### src/rtl/sha256_msg_packer.sv
// Byte-stream to single-block SHA-256 message packer: collects up to 55 bytes, pads, emits 16 words.
// Optional overflow reporting and message discard is enabled by defining SHA256_PACKER_LEN_CHECK_EN.
module sha256_msg_packer #(
    parameter int HOLD_CYCLES = 3,
    parameter int MAX_BYTES   = 55
) (
    input  logic        clk,
    input  logic        rst_n,
    input  logic        rx_dv,
    input  logic [7:0]  rx_byte,
    input  logic        rx_last,
    input  logic        core_dv_flag,
    output logic        MP_dv,
    output logic [31:0] message_out,
    output logic [4:0]  counter,
    output logic        busy,
    output logic        len_err
);

    typedef enum logic [1:0] {S_COLLECT, S_PAD, S_EMIT, S_WAIT} state_t;

    state_t      state_q, state_d;
    logic [31:0] buf_q [16];
    logic [31:0] buf_d [16];
    logic [5:0]  byte_cnt_q, byte_cnt_d;
    logic [3:0]  hold_q, hold_d;
    logic [3:0]  word_idx_q, word_idx_d;
    logic [31:0] msg_q, msg_d;
    logic        seen_q, seen_d;
    logic        take_byte, go_pad, clear_buf, ovf;
    logic [1:0]  lane;
`ifdef SHA256_PACKER_LEN_CHECK_EN
    logic        drop_q, drop_d;
    logic        len_err_q, len_err_d;
`endif

    always_comb begin
        state_d    = state_q;
        byte_cnt_d = byte_cnt_q;
        hold_d     = hold_q;
        word_idx_d = word_idx_q;
        msg_d      = msg_q;
        seen_d     = seen_q;
        take_byte  = 1'b0;
        go_pad     = 1'b0;
        clear_buf  = 1'b0;
        for (int i = 0; i < 16; i++) buf_d[i] = buf_q[i];
        ovf  = (byte_cnt_q == 6'(MAX_BYTES));
        // Byte 0 of each word is its most significant lane.
        lane = 2'd3 - byte_cnt_q[1:0];
`ifdef SHA256_PACKER_LEN_CHECK_EN
        drop_d    = drop_q;
        len_err_d = 1'b0;
`endif

        case (state_q)
            S_COLLECT: begin
                if (rx_dv) begin
`ifdef SHA256_PACKER_LEN_CHECK_EN
                    if (drop_q) begin
                        drop_d = !rx_last;
                    end else if (ovf) begin
                        len_err_d  = 1'b1;
                        drop_d     = !rx_last;
                        byte_cnt_d = '0;
                        clear_buf  = 1'b1;
                    end else begin
                        take_byte = 1'b1;
                        go_pad    = rx_last;
                    end
`else
                    // Overflow bytes are dropped but rx_last still closes the message.
                    take_byte = !ovf;
                    go_pad    = rx_last;
`endif
                end
                if (take_byte) begin
                    buf_d[byte_cnt_q[5:2]][{lane, 3'b000} +: 8] = rx_byte;
                    byte_cnt_d = byte_cnt_q + 6'd1;
                end
                if (go_pad) state_d = S_PAD;
            end
            S_PAD: begin
                buf_d[byte_cnt_q[5:2]][{lane, 3'b000} +: 8] = 8'h80;
                buf_d[14]  = '0;
                buf_d[15]  = {23'd0, byte_cnt_q, 3'd0};
                hold_d     = '0;
                word_idx_d = '0;
                msg_d      = buf_d[0];
                state_d    = S_EMIT;
            end
            S_EMIT: begin
                if (hold_q == 4'(HOLD_CYCLES - 1)) begin
                    hold_d = '0;
                    if (word_idx_q == 4'd15) begin
                        state_d = S_WAIT;
                        seen_d  = 1'b0;
                    end else begin
                        word_idx_d = word_idx_q + 4'd1;
                        msg_d      = buf_q[word_idx_q + 4'd1];
                    end
                end else begin
                    hold_d = hold_q + 4'd1;
                end
            end
            S_WAIT: begin
                // Release only on a high-then-low sequence seen while waiting.
                if (core_dv_flag) begin
                    seen_d = 1'b1;
                end else if (seen_q) begin
                    seen_d     = 1'b0;
                    state_d    = S_COLLECT;
                    byte_cnt_d = '0;
                    word_idx_d = '0;
                    msg_d      = '0;
                    clear_buf  = 1'b1;
                end
            end
            default: state_d = S_COLLECT;
        endcase

        if (clear_buf) begin
            for (int i = 0; i < 16; i++) buf_d[i] = '0;
        end
    end

    always_ff @(posedge clk or negedge rst_n) begin
        if (!rst_n) begin
            state_q    <= S_COLLECT;
            byte_cnt_q <= '0;
            hold_q     <= '0;
            word_idx_q <= '0;
            msg_q      <= '0;
            seen_q     <= 1'b0;
            for (int i = 0; i < 16; i++) buf_q[i] <= '0;
`ifdef SHA256_PACKER_LEN_CHECK_EN
            drop_q     <= 1'b0;
            len_err_q  <= 1'b0;
`endif
        end else begin
            state_q    <= state_d;
            byte_cnt_q <= byte_cnt_d;
            hold_q     <= hold_d;
            word_idx_q <= word_idx_d;
            msg_q      <= msg_d;
            seen_q     <= seen_d;
            for (int i = 0; i < 16; i++) buf_q[i] <= buf_d[i];
`ifdef SHA256_PACKER_LEN_CHECK_EN
            drop_q     <= drop_d;
            len_err_q  <= len_err_d;
`endif
        end
    end

    assign MP_dv       = (state_q == S_EMIT);
    assign busy        = (state_q != S_COLLECT);
    assign counter     = {1'b0, word_idx_q};
    assign message_out = msg_q;
`ifdef SHA256_PACKER_LEN_CHECK_EN
    assign len_err     = len_err_q;
`else
    assign len_err     = 1'b0;
`endif

endmodule

### config.mk
export PLATFORM = ihp-sg13g2
export DESIGN_NAME = sha256_msg_packer
export DESIGN_NICKNAME = d
export VERILOG_FILES = /design/src/rtl/sha256_msg_packer.sv
export SDC_FILE = /design/constraint.sdc
export NUM_CORES = 1
export LEC_CHECK = 0
export ABC_AREA = 1
export BUFFER_PORTS_ARGS = -buffer_cell sg13g2_buf_2
export CORE_MARGIN = 17
export CORE_UTILIZATION = 60
export CTS_CLUSTER_DIAMETER = 150
export DETAILED_ROUTE_END_ITERATION = 12
export PLACE_DENSITY = 0.85
export SKIP_CTS_REPAIR_TIMING = 1
export SYNTH_ARGS = -nofsm -noshare
export SYNTH_HDL_FRONTEND = slang
export SYNTH_SLANG_ARGS = --single-unit
### constraint.sdc
create_clock -name clk -period 2.1 [get_ports clk]
set_clock_uncertainty 0.15 [all_clocks]
set_input_delay 0.21 -clock clk [delete_from_list [all_inputs] [get_ports clk]]
set_output_delay 0.21 -clock clk [all_outputs]
set_load 0.05 [all_outputs]
==> results.json, run 1 <==
{
  "crit-reg2reg-launch": "byte_cnt_q[3]$_DFFE_PN0P_",
  "r2r_slack_ns": 0.09,
  "max_freq_mhz": 499,
  "crit_chain": "inv_8 > nor2_1 > inv_2 > nor2_1 > buf_1 > nand2_1 > nand2_1 > nor2b_1 > buf_2 > nand3_1 > o21ai_1",
  "worst_pin_slew_ns": 0.643,
  "die_h_microns": 346,
  "pre_cts_slack_ns": 0.114,
  "place_congestion": 0.549,
  "num_io_pins": 53,
  "nWellTaps": 0,
  "rows": 81,
  "drc": 0,
  "ys_types": 28,
  "max_slew_margin_pct": 74.4,
  "wl_mm": 136,
  "netlist_area_sq_um": 58300,
  "fin_nets": 4560,
  "fin_util_pct": 66.3,
  "initial_core_util_pct": 61.2,
  "cts_inserted_buffers": 88,
  "ys_ff_latch": 561,
  "cp.arrival_ns": 2.05,
  "finalSetupViolCount": 0,
  "maxSlewViolCount": 0,
  "antennaDiodeCount": 0,
  "grt_max_degree": 17,
  "dieArea_sq_um": 119000,
  "final.period_utilization_pct": 95.5,
  "antenna_found_initial": 0,
  "grt_first_pass_wirelength_mm": 205,
  "path_max_fanout": 8,
  "critPathKind": "flip-flop to flip-flop",
  "power_leakage_nw": 2420,
  "drive_gt1_share_pct": 8.89,
  "via_per_inst": 6.64,
  "h-tree-depth": 4,
  "hold_class": "input pin to flip-flop",
  "holdPathStages": 3,
  "design_area_sq_um": 63200,
  "violations": "max-fanout violations",
  "power_density_nw_per_um2": 605,
  "slowest_stage": "nor2_1",
  "avgSynthCellArea_sq_um": 13.9,
  "dp_hpwl_mm": 103,
  "finalCriticalPeriod_ns": 2.01,
  "first_pass_iters": 5,
  "die_x_microns": 346,
  "maxCapViolCount": 0,
  "synth_seq_area_share_pct": 47.2,
  "r2r_cells": 11,
  "cts.sinks": 561,
  "clk-insertion-delay-late_ns": 0.33,
  "start_kind": "flip-flop",
  "area_growth_pct": 8.43,
  "post_drt_wl_per_cell_microns": 29.9,
  "ctsLongestPathBuffers": 3,
  "r2r-end": "buf_q[35]$_DFFE_PN0P_",
  "worstPathRequired_ns": 2.14,
  "setup_slack_ns": 0.0949,
  "cts_tree": "done",
  "syn_inst": 4179,
  "critPathMaxStageDelay_ns": 0.30,
  "drt_iter0_drc": 2678,
  "hold_viol": 0,
  "min_from": "rx_byte[7]",
  "min_to": "buf_q[63]$_DFFE_PN0P_",
  "core-area_sq_um": 95200,
  "cp-end-kind": "flip-flop",
  "drv_fanout": 1,
  "ant_nets": 0,
  "path_clk_slew_ns": 0.03,
  "status": "finished, violations left",
  "track_usage_pct": 14.4,
  "rsz0062_at_grt": "yes",
  "place_area_sq_um": 58600,
  "overflow": 0,
  "yosysWarningCount": 1,
  "vias": 30300,
  "numPortBuffers": 50,
  "cts_root_buf": "buf_16",
  "ir_drop_v": 0.0222,
  "grt_pass1_vias": 28200
}
[through the flow]
step                setup TNS, ns  total power [mW]  hold WS [ns]  cells
global placement                0              27.6         0.116   4452
global route             -0.00576              39.4       0.00651   4556
floorplan                       0              24.8         0.106   4180
finish                          0              38.2        0.0463   4556
CTS                             0              37.8       -0.0693   4551
detailed placement              0              27.8         0.117   4452
[flip-flops by register name, summed over array words and instances, names as in the netlist]
| signal | count |
|---|---|
| byte_cnt_q | 6 |
| buf_q | 512 |
| seen_q | 1 |
| state_q | 2 |
| message_out | 32 |
| hold_q | 4 |
| word_idx_q | 4 |
[per-layer routing]
layer	track usage (%)	routed length [microns]	up-vias
Metal5	0.0310	367	-
Metal4	1.46	14700	51
Metal3	22.1	58300	1951
Metal2	35.6	62900	13900
Metal1	-	-	14400
[critical path: cells and delay by family (launching register included)]
| kind | cells | cell delay, ns |
|---|---|---|
| AOI/OAI and AO/OA | 1 | 0.07 |
| and+or+nand+nor | 6 | 0.87 |
| DFF | 1 | 0.28 |
| buffers and inverters | 4 | 0.50 |
[synth_stat cells]
| master | number | area [sq um] |
|---|---|---|
| buf_8 | 91 | 2150 |
| buf_4 | 40 | 581 |
| nand2_1 | 1000 | 7260 |
| inv_2 | 15 | 109 |
| inv_1 | 446 | 2430 |
| inv_8 | 2 | 36.3 |
| nand4_1 | 6 | 65.3 |
| buf_16 | 8 | 363 |
| buf_1 | 77 | 559 |
| nor2b_1 | 46 | 417 |
| a21oi_1 | 85 | 771 |
| a21oi_2 | 12 | 174 |
| nand2b_1 | 14 | 127 |
| inv_4 | 42 | 457 |
| buf_2 | 141 | 1280 |
| a22oi_1 | 14 | 152 |
| nor2_1 | 349 | 2530 |
| xnor2_1 | 2 | 29.0 |
| o21ai_1 | 521 | 4730 |
| dfrbpq_1 | 561 | 27500 |
| a21o_1 | 1 | 12.7 |
| tielo | 1 | 7.26 |
| nand3_1 | 601 | 5450 |
| nor2_2 | 9 | 98.0 |
| nand2_2 | 58 | 631 |
| and2_1 | 2 | 18.1 |
| inv_16 | 1 | 34.5 |
| nor3_1 | 34 | 308 |
[kinds of logic after synthesis]
logic type	count (synthesis)	synth area share (%)
simple gates	2119	29.0
flops	561	47.2
compound gates	633	10.0
xor+xnor	2	0.0498
buf+inv	863	13.7
other cells	1	0.0125
[area by class of cell]
type	instances	area, sq um
clock buffers	98	4450
clock inverters	1	5.44
fillers	4450	32100
inverters	506	3060
multi-input cells	2754	22800
flip-flops and latches	561	27500
tie cells	2	14.5
repair buffers	634	5380
[cells in the final DEF (no fill, tap or decap), drive strengths merged]
master       Yosys  routed
buf            357     727
nor2b           46      46
and2             2       2
a22oi           14      14
nand2b          14      14
o21ai          521     521
dfrbpq         561     561
inv            506     507
xnor2            2       2
a21o             1       1
nand2         1058    1058
tielo            1       2
dlygate4sd3      0       5
nand3          601     601
a21oi           97      97
nor2           358     358
nor3            34      34
nand4            6       6
[worst max-delay path by stage]
| stage | to | slack (ns) | from |
|---|---|---|---|
| floorplan | message_out[24]$_DFFE_PN0P_ | 0.61 | word_idx_q[1]$_DFFE_PN0P_ |
| global route | message_out[19]$_DFFE_PN0P_ | -0.006 | word_idx_q[0]$_DFFE_PN0P_ |
| detailed placement | buf_q[156]$_DFFE_PN0P_ | 0.11 | core_dv_flag |
| CTS | MP_dv | 0.07 | state_q[1]$_DFFE_PN0P_ |
| finish | buf_q[35]$_DFFE_PN0P_ | 0.09 | byte_cnt_q[3]$_DFFE_PN0P_ |
| global placement | buf_q[380]$_DFFE_PN0P_ | 0.12 | core_dv_flag |
[report_power, final]
| part | switching, mW | total (mW) | internal (mW) |
|---|---|---|---|
| logic | 7.73 | 10.5 | 2.81 |
| registers | 0.769 | 17.6 | 16.8 |
| clock network | 3.35 | 10.1 | 6.77 |
Power figures use the tool's default switching activity.
==> run 2, diff against run 1 <==
--- a/config.mk
+++ b/config.mk
@@ -11,7 +11,7 @@
 export CORE_UTILIZATION = 60
 export CTS_CLUSTER_DIAMETER = 150
 export DETAILED_ROUTE_END_ITERATION = 12
-export PLACE_DENSITY = 0.85
+export PLACE_DENSITY_LB_ADDON = 0.12
 export SKIP_CTS_REPAIR_TIMING = 1
 export SYNTH_ARGS = -nofsm -noshare
 export SYNTH_HDL_FRONTEND = slang
==> results.json, run 2 (synthesis results as in run 1) <==
{
  "via_per_inst": 6.43,
  "power_density_nw_per_um2": 608,
  "cts.sinks": 561,
  "max_freq_mhz": 485,
  "crit_path_start": "core_dv_flag",
  "grt_max_degree": 17,
  "cts_tree": "done",
  "max_slew_margin_pct": 80.0,
  "crit_chain": "dlygate4sd3_1 > buf_2 > inv_1 > nand4_1 > buf_4 > buf_4 > nand2_1 > buf_1 > buf_1 > nor2_1 > nor2b_1 > nand2_1 > o21ai_1",
  "largest_register_ff_count": 512,
  "crit-reg2reg-launch": "state_q[0]$_DFFE_PN0P_",
  "holdPathStages": 4,
  "clk-insertion-delay-late_ns": 0.34,
  "drive_gt1_share_pct": 9.51,
  "overflow": 0,
  "worstPathRequired_ns": 2.15,
  "hold_class": "input pin to flip-flop",
  "final_common_cell": "nand2_1",
  "nWellTaps": 0,
  "post_drt_wl_per_cell_microns": 30.3,
  "r2r-end": "buf_q[11]$_DFFE_PN0P_",
  "worst_pin_slew_ns": 0.502,
  "final.period_utilization_pct": 98.1,
  "r2r_slack_ns": 0.09,
  "ant_nets": 0,
  "path_depth": 13,
  "crit_buf_inv": 7,
  "violations": "max-fanout violations",
  "crit_family": "buffers and inverters",
  "multi_input_area_sq_um": 22800,
  "largest_register": "buf_q",
  "die_h_microns": 346,
  "path_max_fanout": 8,
  "cp.arrival_ns": 2.11,
  "core-area_sq_um": 95200,
  "h-tree-depth": 4,
  "maxCapViolCount": 0,
  "fin_nets": 4556,
  "grt_pass1_vias": 27900,
  "r2r_cells": 10,
  "start_kind": "input pin",
  "antennaDiodeCount": 0,
  "antenna_found_initial": 0,
  "grt_first_pass_wirelength_mm": 204,
  "hold_viol": 0,
  "min_from": "rx_dv",
  "fin_total_pwr_mw": 38.5,
  "critPathKind": "input pin to flip-flop",
  "place_area_sq_um": 58800,
  "cp-end-kind": "flip-flop",
  "drt_iter0_drc": 2203,
  "slowest_stage": "dlygate4sd3_1",
  "numPortBuffers": 50,
  "finalSetupViolCount": 0,
  "design_area_sq_um": 63300,
  "ir_drop_v": 0.0269,
  "vias": 29300,
  "status": "finished, violations left",
  "drv_fanout": 1,
  "cts_inserted_buffers": 88,
  "dieArea_sq_um": 119000,
  "track_usage_pct": 14.7,
  "die_x_microns": 346,
  "initial_core_util_pct": 61.2,
  "area_growth_pct": 8.69,
  "drc": 0,
  "finalCriticalPeriod_ns": 2.06,
  "power_leakage_nw": 2330,
  "pre_cts_slack_ns": -0.0750,
  "num_io_pins": 53,
  "wl_mm": 138,
  "hold_ws_ns": 0.0560,
  "maxSlewViolCount": 0,
  "min_to": "byte_cnt_q[0]$_DFFE_PN0P_",
  "cts_root_buf": "buf_16",
  "first_pass_iters": 5,
  "critPathMaxStageDelay_ns": 0.35,
  "dp_hpwl_mm": 106,
  "rows": 81,
  "setup_slack_ns": 0.0402,
  "place_congestion": 0.525,
  "fin_util_pct": 66.5,
  "ctsLongestPathBuffers": 3,
  "regArea_sq_um": 27500,
  "path_clk_slew_ns": 0.02,
  "final_cell_mix": "nand2_1, nand3_1, dfrbpq_1",
  "nFillCells": 4890
}
## run 2: where the power goes
group	switching (mW)	internal [mW]	total (mW)
Sequential	0.756	16.8	17.6
Clock	3.38	6.77	10.1
Combinational	7.77	3.04	10.8
Total	11.9	26.6	38.5
## run 2: cell type report
cell class                      count  area share (%)
Clock buffer                       98            7.02
Clock inverter                      1         0.00860
Inverter                          506            4.84
Multi-Input combinational cell   2754            36.0
Sequential cell                   561            43.4
Tie cell                            2          0.0229
Timing Repair Buffer              630            8.70
## run 2: how the worst max path moves through the flow
stage,end
finish,buf_q[11]$_DFFE_PN0P_
floorplan,message_out[24]$_DFFE_PN0P_
CTS,buf_q[42]$_DFFE_PN0P_
global route,buf_q[11]$_DFFE_PN0P_
global placement,buf_q[41]$_DFFE_PN0P_
detailed placement,buf_q[47]$_DFFE_PN0P_
## run 2: tightest hold or removal path: cells and delay by family
family	cells	cell delay, ns
buffers and inverters	1	0.10
and+or+nand+nor	2	0.17
AOI/OAI and AO/OA	1	0.03
## run 2: through the flow
| stage | std cells | TNS [ns] |
|---|---|---|
| after floorplan | 4180 | 0 |
| after global placement | 4450 | -0.0236 |
| after CTS | 4549 | -1.63 |
| after detailed placement | 4450 | -0.516 |
| after global routing | 4552 | -0.0133 |
| final | 4552 | 0 |
## run 2: metal layers
metal   wire [microns]  part of all wire (%)  vias up  GRT usage [%]
Metal1               -                     -    14400              -
Metal2           65900                    48    13600           35.5
Metal3           60600                    44     1258           23.2
Metal4           11000                   8.0       41           1.47
Metal5             336                  0.24        -              0
==> run 3, diff against run 2 <==
--- a/config.mk
+++ b/config.mk
@@ -8,7 +8,7 @@
 export ABC_AREA = 1
 export BUFFER_PORTS_ARGS = -buffer_cell sg13g2_buf_2
 export CORE_MARGIN = 17
-export CORE_UTILIZATION = 60
+export CORE_UTILIZATION = 57
 export CTS_CLUSTER_DIAMETER = 150
 export DETAILED_ROUTE_END_ITERATION = 12
 export PLACE_DENSITY_LB_ADDON = 0.12
==> constraint.sdc (replaced) <==
create_clock -name clk -period 1.7 [get_ports clk]
set_clock_uncertainty 0.15 [all_clocks]
set_input_delay 0.17 -clock clk [delete_from_list [all_inputs] [get_ports clk]]
set_output_delay 0.17 -clock clk [all_outputs]
set_load 0.05 [all_outputs]
==> results.json, run 3 (synthesis results as in run 1) <==
{
  "drc": 0,
  "hold_ws_ns": 0.0267,
  "hold_class": "input pin to flip-flop",
  "fin_util_pct": 67.4,
  "area_growth_pct": 17.3,
  "grt_first_pass_wirelength_mm": 213,
  "post_drt_wl_per_cell_microns": 29.8,
  "path_max_fanout": 8,
  "start_kind": "flip-flop",
  "grt_max_degree": 17,
  "power_leakage_nw": 2520,
  "nWellTaps": 0,
  "min_from": "rx_last",
  "die_h_microns": 354,
  "dieArea_sq_um": 125000,
  "ant_nets": 0,
  "finalNonFillerCells": 4804,
  "hold_viol": 0,
  "maxCapViolCount": 0,
  "ir_drop_v": 0.0297,
  "crit-reg2reg-launch": "word_idx_q[1]$_DFFE_PN0P_",
  "pre_cts_slack_ns": -0.105,
  "worstPathRequired_ns": 1.76,
  "via_per_inst": 6.22,
  "crit_path_start": "word_idx_q[1]$_DFFE_PN0P_",
  "num_io_pins": 53,
  "cts.sinks": 561,
  "drive_gt1_share_pct": 15.8,
  "maxSlewViolCount": 0,
  "final.period_utilization_pct": 97.1,
  "antenna_found_initial": 0,
  "setup_slack_ns": 0.0494,
  "fin_nets": 4808,
  "overflow": 0,
  "drv_fanout": 1,
  "finalCriticalPeriod_ns": 1.65,
  "largest_register_ff_count": 512,
  "die_x_microns": 354,
  "drt_iter0_drc": 2270,
  "wl_mm": 143,
  "place_congestion": 0.504,
  "cts_root_buf": "buf_16",
  "cp-end-kind": "flip-flop",
  "largest_register": "buf_q",
  "core-area_sq_um": 101000,
  "crit_family": "simple AND/OR/NAND/NOR gates",
  "status": "finished, violations left",
  "dp.cells": 4658,
  "numPortBuffers": 50,
  "critPathKind": "flip-flop to flip-flop",
  "violations": "max-fanout violations",
  "path_clk_slew_ns": 0.03,
  "clk-insertion-delay-late_ns": 0.35,
  "ctsLongestPathBuffers": 3,
  "crit_buf_inv": 4,
  "slowest_stage": "dfrbpq_2",
  "initial_core_util_pct": 57.5,
  "first_pass_iters": 8,
  "power_density_nw_per_um2": 736,
  "cts_tree": "done",
  "critPathMaxStageDelay_ns": 0.23,
  "final_common_cell": "nand2_1",
  "rsz0062_at_grt": "yes",
  "cp.arrival_ns": 1.71,
  "h-tree-depth": 4,
  "fin_total_pwr_mw": 50.3,
  "dp_hpwl_mm": 110,
  "max_slew_margin_pct": 86.6,
  "max_freq_mhz": 606,
  "cts_inserted_buffers": 88,
  "track_usage_pct": 14.6,
  "rows": 84,
  "grt_pass1_vias": 29000,
  "antennaDiodeCount": 0,
  "cp_common_cell": "nand2_1",
  "finalSetupViolCount": 0,
  "vias": 29900,
  "worst_pin_slew_ns": 0.336,
  "crit_chain": "buf_1 > nor2_2 > buf_8 > buf_8 > buf_2 > nand2_1 > nand2_1 > nor2_1 > nand2_1 > nand3_1 > nand2_1 > nand2_1 > a21oi_1",
  "final_cell_mix": "nand2_1, nand3_1, dfrbpq_1"
}
[run 3: cell count changes in the layout (fill, tap and decap cells not counted), sizes merged]
cell	change
buf	+252
[run 3: layout make-up]
class,count,area (sq um)
multi-input combinational,2754,23000
tie,2,14.5
timing repair buffer,882,10300
inverter,506,3080
clock inverter,1,5.44
clock buffer,98,4450
fill,5087,33000
sequential,561,27500
[run 3: worst min-delay path, cell delays in order]
cell,delay [ns]
buf_2,0.06
a21o_1,0.14
nand3_1,0.06
nand2_1,0.04
[run 3: final timing paths]
path / to / slack (ns) / depth (start not counted)
min reg2reg: buf_q[70]$_DFFE_PN0P_ / 0.12 / 1
max in group asynchronous: buf_q[300]$_DFFE_PN0P_ / 0.79 / 3
min: state_q[0]$_DFFE_PN0P_ / 0.03 / 4
max: message_out[31]$_DFFE_PN0P_ / 0.05 / 13
min in group asynchronous: buf_q[418]$_DFFE_PN0P_ / 0.14 / 2
max reg2reg: message_out[31]$_DFFE_PN0P_ / 0.05 / 13
[run 3: report_power, final]
part	internal, mW	switching [mW]	total [mW]
clock	8.37	4.25	12.6
sequential	20.8	0.972	21.7
combinational	5.85	10.1	15.9
[run 3: per-stage QoR]
stage / area (sq um) / TNS (ns)
after floorplan: 58300 / 0
after global placement: 62500 / -0.704
after detailed placement: 62500 / -2.22
after CTS: 66900 / -1.81
after global routing: 68300 / -1.57
final: 68300 / 0
[run 3: layer usage]
metal	vias to the layer above	share of wire [%]	wire, microns	track usage, %
Metal5	-	0.087	125	0
Metal4	12	6.8	9810	0.881
Metal3	1098	43	61500	22.8
Metal2	13800	50	71700	36.3
Metal1	14900	-	-	-
